==> src/rtl/scratch_stack_mem.sv <==
// rtl/scratch_stack_mem.sv - scratch RAM with stack pointer unit, hardware clear after reset.
// Optional stored even parity per word when SCR_PARITY_EN is defined.
module scratch_stack_mem #(
   parameter int                DATA_W  = 10,
   parameter int                ADDR_W  = 8,
   parameter logic [ADDR_W-1:0] SP_INIT = '0
) (
   input  logic              SCR_CLK,
   input  logic              SCR_RST,
   input  logic [ADDR_W-1:0] SCR_ADDR,
   input  logic [DATA_W-1:0] SCR_DIN,
   input  logic              SCR_WE,
   input  logic              SCR_PUSH,
   input  logic              SCR_POP,
   output logic [DATA_W-1:0] SCR_DOUT,
   output logic [ADDR_W-1:0] SP_OUT,
   output logic              SCR_BUSY,
   output logic              SCR_OVF,
   output logic              SCR_UNF,
   output logic              SCR_PERR
);

   localparam int DEPTH = 1 << ADDR_W;
`ifdef SCR_PARITY_EN
   localparam int WORD_W = DATA_W + 1;
`else
   localparam int WORD_W = DATA_W;
`endif
   localparam logic [ADDR_W-1:0] ONE_A      = {{(ADDR_W-1){1'b0}}, 1'b1};
   localparam logic [ADDR_W:0]   ONE_C      = {{ADDR_W{1'b0}}, 1'b1};
   localparam logic [ADDR_W:0]   COUNT_FULL = {1'b1, {ADDR_W{1'b0}}};

   typedef enum logic {ST_CLEAR, ST_RUN} state_t;

   state_t              state_q, state_d;
   logic [ADDR_W-1:0]   clr_ptr_q, clr_ptr_d;
   logic [ADDR_W-1:0]   sp_q, sp_d;
   logic [ADDR_W:0]     count_q, count_d;
   logic                ovf_q, ovf_d;
   logic                unf_q, unf_d;

   logic [WORD_W-1:0]   mem [DEPTH];
   logic                mem_we;
   logic [ADDR_W-1:0]   mem_waddr;
   logic [WORD_W-1:0]   mem_wdata;

   logic                busy;
   logic [ADDR_W-1:0]   rd_addr;
   logic [WORD_W-1:0]   rd_word;

   function automatic logic [WORD_W-1:0] encode_word(input logic [DATA_W-1:0] data);
`ifdef SCR_PARITY_EN
      return {^data, data};
`else
      return data;
`endif
   endfunction

   always_comb begin
      state_d   = state_q;
      clr_ptr_d = clr_ptr_q;
      sp_d      = sp_q;
      count_d   = count_q;
      ovf_d     = ovf_q;
      unf_d     = unf_q;
      mem_we    = 1'b0;
      mem_waddr = SCR_ADDR;
      mem_wdata = encode_word(SCR_DIN);

      if (state_q == ST_CLEAR) begin
         // Clearing owns the write port; any request this cycle is dropped.
         mem_we    = 1'b1;
         mem_waddr = clr_ptr_q;
         mem_wdata = '0;
         clr_ptr_d = clr_ptr_q + ONE_A;
         if (clr_ptr_q == '1) begin
            state_d = ST_RUN;
         end
      end else if (SCR_PUSH && SCR_POP) begin
         state_d = ST_RUN;
      end else if (SCR_PUSH) begin
         if (count_q != COUNT_FULL) begin
            mem_we    = 1'b1;
            mem_waddr = sp_q - ONE_A;
            sp_d      = sp_q - ONE_A;
            count_d   = count_q + ONE_C;
         end else begin
            ovf_d = 1'b1;
         end
      end else if (SCR_POP) begin
         if (count_q != '0) begin
            sp_d    = sp_q + ONE_A;
            count_d = count_q - ONE_C;
         end else begin
            unf_d = 1'b1;
         end
      end else if (SCR_WE) begin
         mem_we = 1'b1;
      end
   end

   always_ff @(posedge SCR_CLK) begin
      if (SCR_RST) begin
         state_q   <= ST_CLEAR;
         clr_ptr_q <= '0;
         sp_q      <= SP_INIT;
         count_q   <= '0;
         ovf_q     <= 1'b0;
         unf_q     <= 1'b0;
      end else begin
         state_q   <= state_d;
         clr_ptr_q <= clr_ptr_d;
         sp_q      <= sp_d;
         count_q   <= count_d;
         ovf_q     <= ovf_d;
         unf_q     <= unf_d;
      end
   end

   always_ff @(posedge SCR_CLK) begin
      if (mem_we && !SCR_RST) begin
         mem[mem_waddr] <= mem_wdata;
      end
   end

   assign busy     = SCR_RST || (state_q == ST_CLEAR);
   assign rd_addr  = SCR_POP ? sp_q : SCR_ADDR;
   assign rd_word  = mem[rd_addr];

   assign SCR_DOUT = busy ? '0 : rd_word[DATA_W-1:0];
   assign SP_OUT   = sp_q;
   assign SCR_BUSY = busy;
   assign SCR_OVF  = ovf_q;
   assign SCR_UNF  = unf_q;
`ifdef SCR_PARITY_EN
   assign SCR_PERR = busy ? 1'b0 : ^rd_word;
`else
   assign SCR_PERR = 1'b0;
`endif

endmodule

==> config.mk <==
export PLATFORM = ihp-sg13g2
export DESIGN_NAME = scratch_stack_mem
export DESIGN_NICKNAME = d
export VERILOG_FILES = /design/src/rtl/scratch_stack_mem.sv
export SDC_FILE = /design/constraint.sdc
export NUM_CORES = 2
export LEC_CHECK = 0
export BUFFER_PORTS_ARGS = -buffer_cell sg13g2_buf_2
export CORE_AREA = 20 20 662 665
export DETAILED_ROUTE_END_ITERATION = 7
export DIE_AREA = 0 0 682 685
export PLACE_DENSITY = 0.74
export SKIP_CTS_REPAIR_TIMING = 1
export SYNTH_ARGS = -nofsm -noshare
export SYNTH_HDL_FRONTEND = slang
export SYNTH_SLANG_ARGS = --single-unit
==> constraint.sdc <==
create_clock -name SCR_CLK -period 2.5 [get_ports SCR_CLK]
set_clock_uncertainty 0.15 [all_clocks]
set_input_delay 0.5 -clock SCR_CLK [delete_from_list [all_inputs] [get_ports SCR_CLK]]
set_output_delay 0.5 -clock SCR_CLK [all_outputs]
set_load 0.05 [all_outputs]
==> metrics.md <==
| Metric | Value |
|---|---|
| Area of the multi-input gates | 88700 µm² |
| Main synth FF type | dfrbpq_1 |
| Sequential area share after synthesis | 55.2% |
| CTS tree | done |
| R2r setup slk | -0.08 ns |
| Worst Hold Class | reg2reg |
| Cell family with most CP delay | buffers and inverters |
| # Max-Cap Violations | 0 |
| Metal3 GRT Util | 23.9% |
| Clock Path Buffers | 4 |
| Storage element area | 127000 µm² |
| Drt pass-1 iters | 5 |
| Ys Warns | 1 |
| Slowest cell on the critical path | a221oi_1 |
| Failing checks | fanout limit, setup timing |
| Post-DP Area | 263000 µm² |
| Pre-CTS setup slack | -1.62 ns |
| Least-Margin Pin Slew | 0.612 ns |
| Clock sink count | 2588 |
| Metal4 Track Usage GR | 1.20% |
| Smallest setup slack after layout | -1.42 ns |
| Share of cells above drive strength 1 | 15.7% |
| Max VDD drop | 0.0147 V |
| CORE AREA | 410000 µm² |
| First-pass GRT wire length | 776000 µm |
| Synth Area per Inst | 25.7 µm² |
| Synth Instances | 8935 |
| Bufs and invs on worst path | 9 |
| Worst hold stages | 2 |
| Vias in the first global route | 88200 |
| I/O Buffers | 43 |
| Overall routing resource usage | 14.7% |
| Detailed Route WL | 550000 µm |
| Worst Path Arrival | 3.27 ns |
| CP startpoint kind | primary input |
| Critical R2R Launch | SP_OUT[1] |
| # IOs | 45 |
| Site Rows | 169 |
| Status | complete, but fails checks |
| Req. time, crit path | 1.85 ns |
| Metal2 wire length | 275000 µm |
| Worst-case hold slack | 0.147 ns |
| Hpwl dp | 426000 µm |
| H-tree Lvls | 6 |
| DR WL Metal4 | 28800 µm |
| Synth unique cells | 43 |
| DRT antenna net count | 0 |
| CTS Buf Count | 405 |
| CP Cell Sequence | buf_2 > buf_2 > buf_1 > nor2b_1 > buf_1 > a22oi_1 > buf_8 > buf_1 > nor2_1 > nor4_1 > nor4_1 > o21ai_1 > o21ai_1 > buf_8 > a221oi_1 > buf_4 > buf_16 |
| Tapcells | 0 |
| Per-cell routed wire length | 41.7 µm |
| DRC viols | 0 |
| Max frequency | 255 MHz |
| Final hold viol count | 0 |
| Vias | 83800 |
| Gp weighted congestion | 0.544 |
| Setup CP Type | in2out |
| Initial antenna violation count | 4 |
| Setup TNS | -17.27 ns |
| Final period util | 157% |
| Post-synthesis register bit count | 2588 |
| Syn Std Cell Area | 230000 µm² |
| Hold path startpoint | SCR_OVF |
| DRT iter0 DRCs | 5592 |
| Starting Density | 56.1% |
| Final Max Slew Viols | 0 |
| Metal3 WL | 245000 µm |
| Area growth syn-to-layout | 23.9% |
| Final Setup Violations | 307 |
| Pwr Density | 341 nW/µm² |
| Hold Crit Endpoint | SCR_OVF |
| Remaining global-route overflow | 0 |
| Max-fanout violation count | 2 |
| RSZ-0062 raised after global routing | true |
| Post-route cell area | 285000 µm² |
| Max incr delay on CP | 0.49 ns |
| Fin crit period | 3.92 ns |
| CP max FO | 8 |
| Die width | 682 µm |
| Leakage | 10200 nW |
| Busiest grt layer | Metal2 |
| Most frequent CP cell | buf_1 |
| Worst-Skew Late Latency | 0.49 ns |
| Grt Metal2 use | 34.4% |
| Die area | 467000 µm² |
| CP endpoint kind | output pin |
| RR Endpoint | mem[152][8] |
| Max_slew headroom | 75.6% |
| Die H | 685 µm |
| Cells on worst reg2reg path | 16 |
| Total power | 97.1 mW |
| Vias per cell | 6.34 |
| Nets | 13200 |
| # fillers | 16700 |
| Largest net degree at the start of global routing | 17 |
| Root buf cell | buf_16 |
| Reg clk slew, reported paths | 0.03 ns |
==> cell usage after synthesis, types with 8 or more instances <==
cell | count | share of area [%]
mux2_1 | 3236 | 26
o21ai_1 | 95 | 0.37
or2_1 | 38 | 0.15
nor4_1 | 40 | 0.19
a21oi_1 | 76 | 0.30
and2_1 | 25 | 0.099
xor2_1 | 19 | 0.12
buf_1 | 366 | 1.2
a221oi_1 | 67 | 0.42
nor3_1 | 31 | 0.12
buf_4 | 184 | 1.2
nor2b_1 | 44 | 0.17
xnor2_1 | 11 | 0.069
or4_1 | 19 | 0.12
nand4_1 | 39 | 0.18
nand2_1 | 182 | 0.57
nor2b_2 | 40 | 0.22
buf_2 | 158 | 0.62
buf_16 | 8 | 0.16
nor3_2 | 18 | 0.13
a21o_1 | 27 | 0.15
nand3_1 | 129 | 0.51
inv_1 | 129 | 0.31
or3_1 | 15 | 0.083
buf_8 | 289 | 3.0
mux4_1 | 365 | 6.1
nand3b_1 | 8 | 0.044
nand2b_1 | 41 | 0.16
nand2_2 | 161 | 0.76
and3_2 | 13 | 0.072
nor2_1 | 277 | 0.87
dfrbpq_1 | 2588 | 55
a22oi_1 | 164 | 0.77
==> layout make-up <==
cell class	instances	area share, %
Antenna cell	3	0.00573
Clock buffer	417	6.64
Multi-Input combinational cell	5211	31.2
Tie cell	2589	6.60
Clock inverter	1	0.00382
Timing Repair Buffer	2268	10.8
Inverter	129	0.247
Sequential cell	2588	44.5
==> kinds of logic (layout without fill, tap and decap cells) <==
group / Yosys count / count (layout) / synth area share (%)
mux: 3602 / 3602 / 31.6
compound gates: 433 / 433 / 2.05
other cells: 2 / 2592 / 0.00631
buf+inv: 1134 / 2815 / 6.37
xor+xnor: 30 / 30 / 0.189
flops: 2588 / 2588 / 55.2
simple gates: 1146 / 1146 / 4.63
==> flip-flops by register name, indices dropped and copies added, names as in the netlist <==
name and count:
SP_OUT 8, SCR_OVF 1, count_q 9, SCR_UNF 1, clr_ptr_q 8, state_q 1, mem 2560
==> cell usage in the layout (no fill, tap or decap), drive strengths merged, types with 19 or more instances in the layout <==
cell,Yosys,routed
inv,129,130
tiehi,1,2588
and2,25,25
nand4,39,39
nor2,281,281
o21ai,95,95
a22oi,164,164
a221oi,67,67
dfrbpq,2588,2588
nor2b,84,84
mux2,3237,3237
mux4,365,365
xor2,19,19
a21oi,80,80
or4,19,19
nand3,129,129
nor4,44,44
nand2,343,343
or2,38,38
a21o,27,27
buf,1005,2685
nand2b,43,43
and3,20,20
nor3,49,49
==> worst reg2reg max path, stage by stage, from the launching register on <==
cell	delay (ns)
dfrbpq_2	0.20
buf_2	0.09
buf_8	0.09
nor2b_2	0.16
buf_1	0.11
buf_1	0.08
nor4_2	0.05
buf_1	0.07
o21ai_1	0.12
nand4_1	0.21
buf_1	0.16
nor3_2	0.24
buf_8	0.18
buf_2	0.15
nand2_2	0.12
buf_8	0.13
mux2_1	0.14
==> through the flow <==
| step | std cells | utilization [%] |
|---|---|---|
| CTS | 13200 | 68.9 |
| floorplan | 11500 | - |
| global placement | 12700 | 64.3 |
| detailed placement | 12700 | 64.3 |
| finish | 13200 | 69.5 |
| global route | 13200 | 69.5 |
==> layer usage <==
metal   vias to the layer above  part of all wire [%]
Metal5                        -                  0.28
Metal4                       73                   5.2
Metal3                     2624                    44
Metal2                    40500                    50
Metal1                    40600                     -
==> where the power goes <==
part           internal (mW)  switching (mW)  total [mW]
logic                   1.75            2.03        3.78
clock network           24.3            12.8        37.1
registers               56.2          0.0245        56.2
==> worst max path at each step <==
stage / from / to / slack, ns / depth (start not counted)
3_5_place_dp: SCR_POP / SCR_DOUT[8] / -1.62 / 16
4_1_cts: SP_OUT[0] / SCR_DOUT[8] / -1.91 / 18
6_report: SCR_POP / SCR_DOUT[8] / -1.42 / 17
2_1_floorplan: SCR_POP / SCR_DOUT[8] / -0.34 / 12
5_1_grt: SP_OUT[0] / SCR_DOUT[8] / -1.75 / 16
3_3_place_gp: SCR_POP / SCR_DOUT[8] / -1.62 / 17
Note: power is estimated with default switching activity, not from simulation.
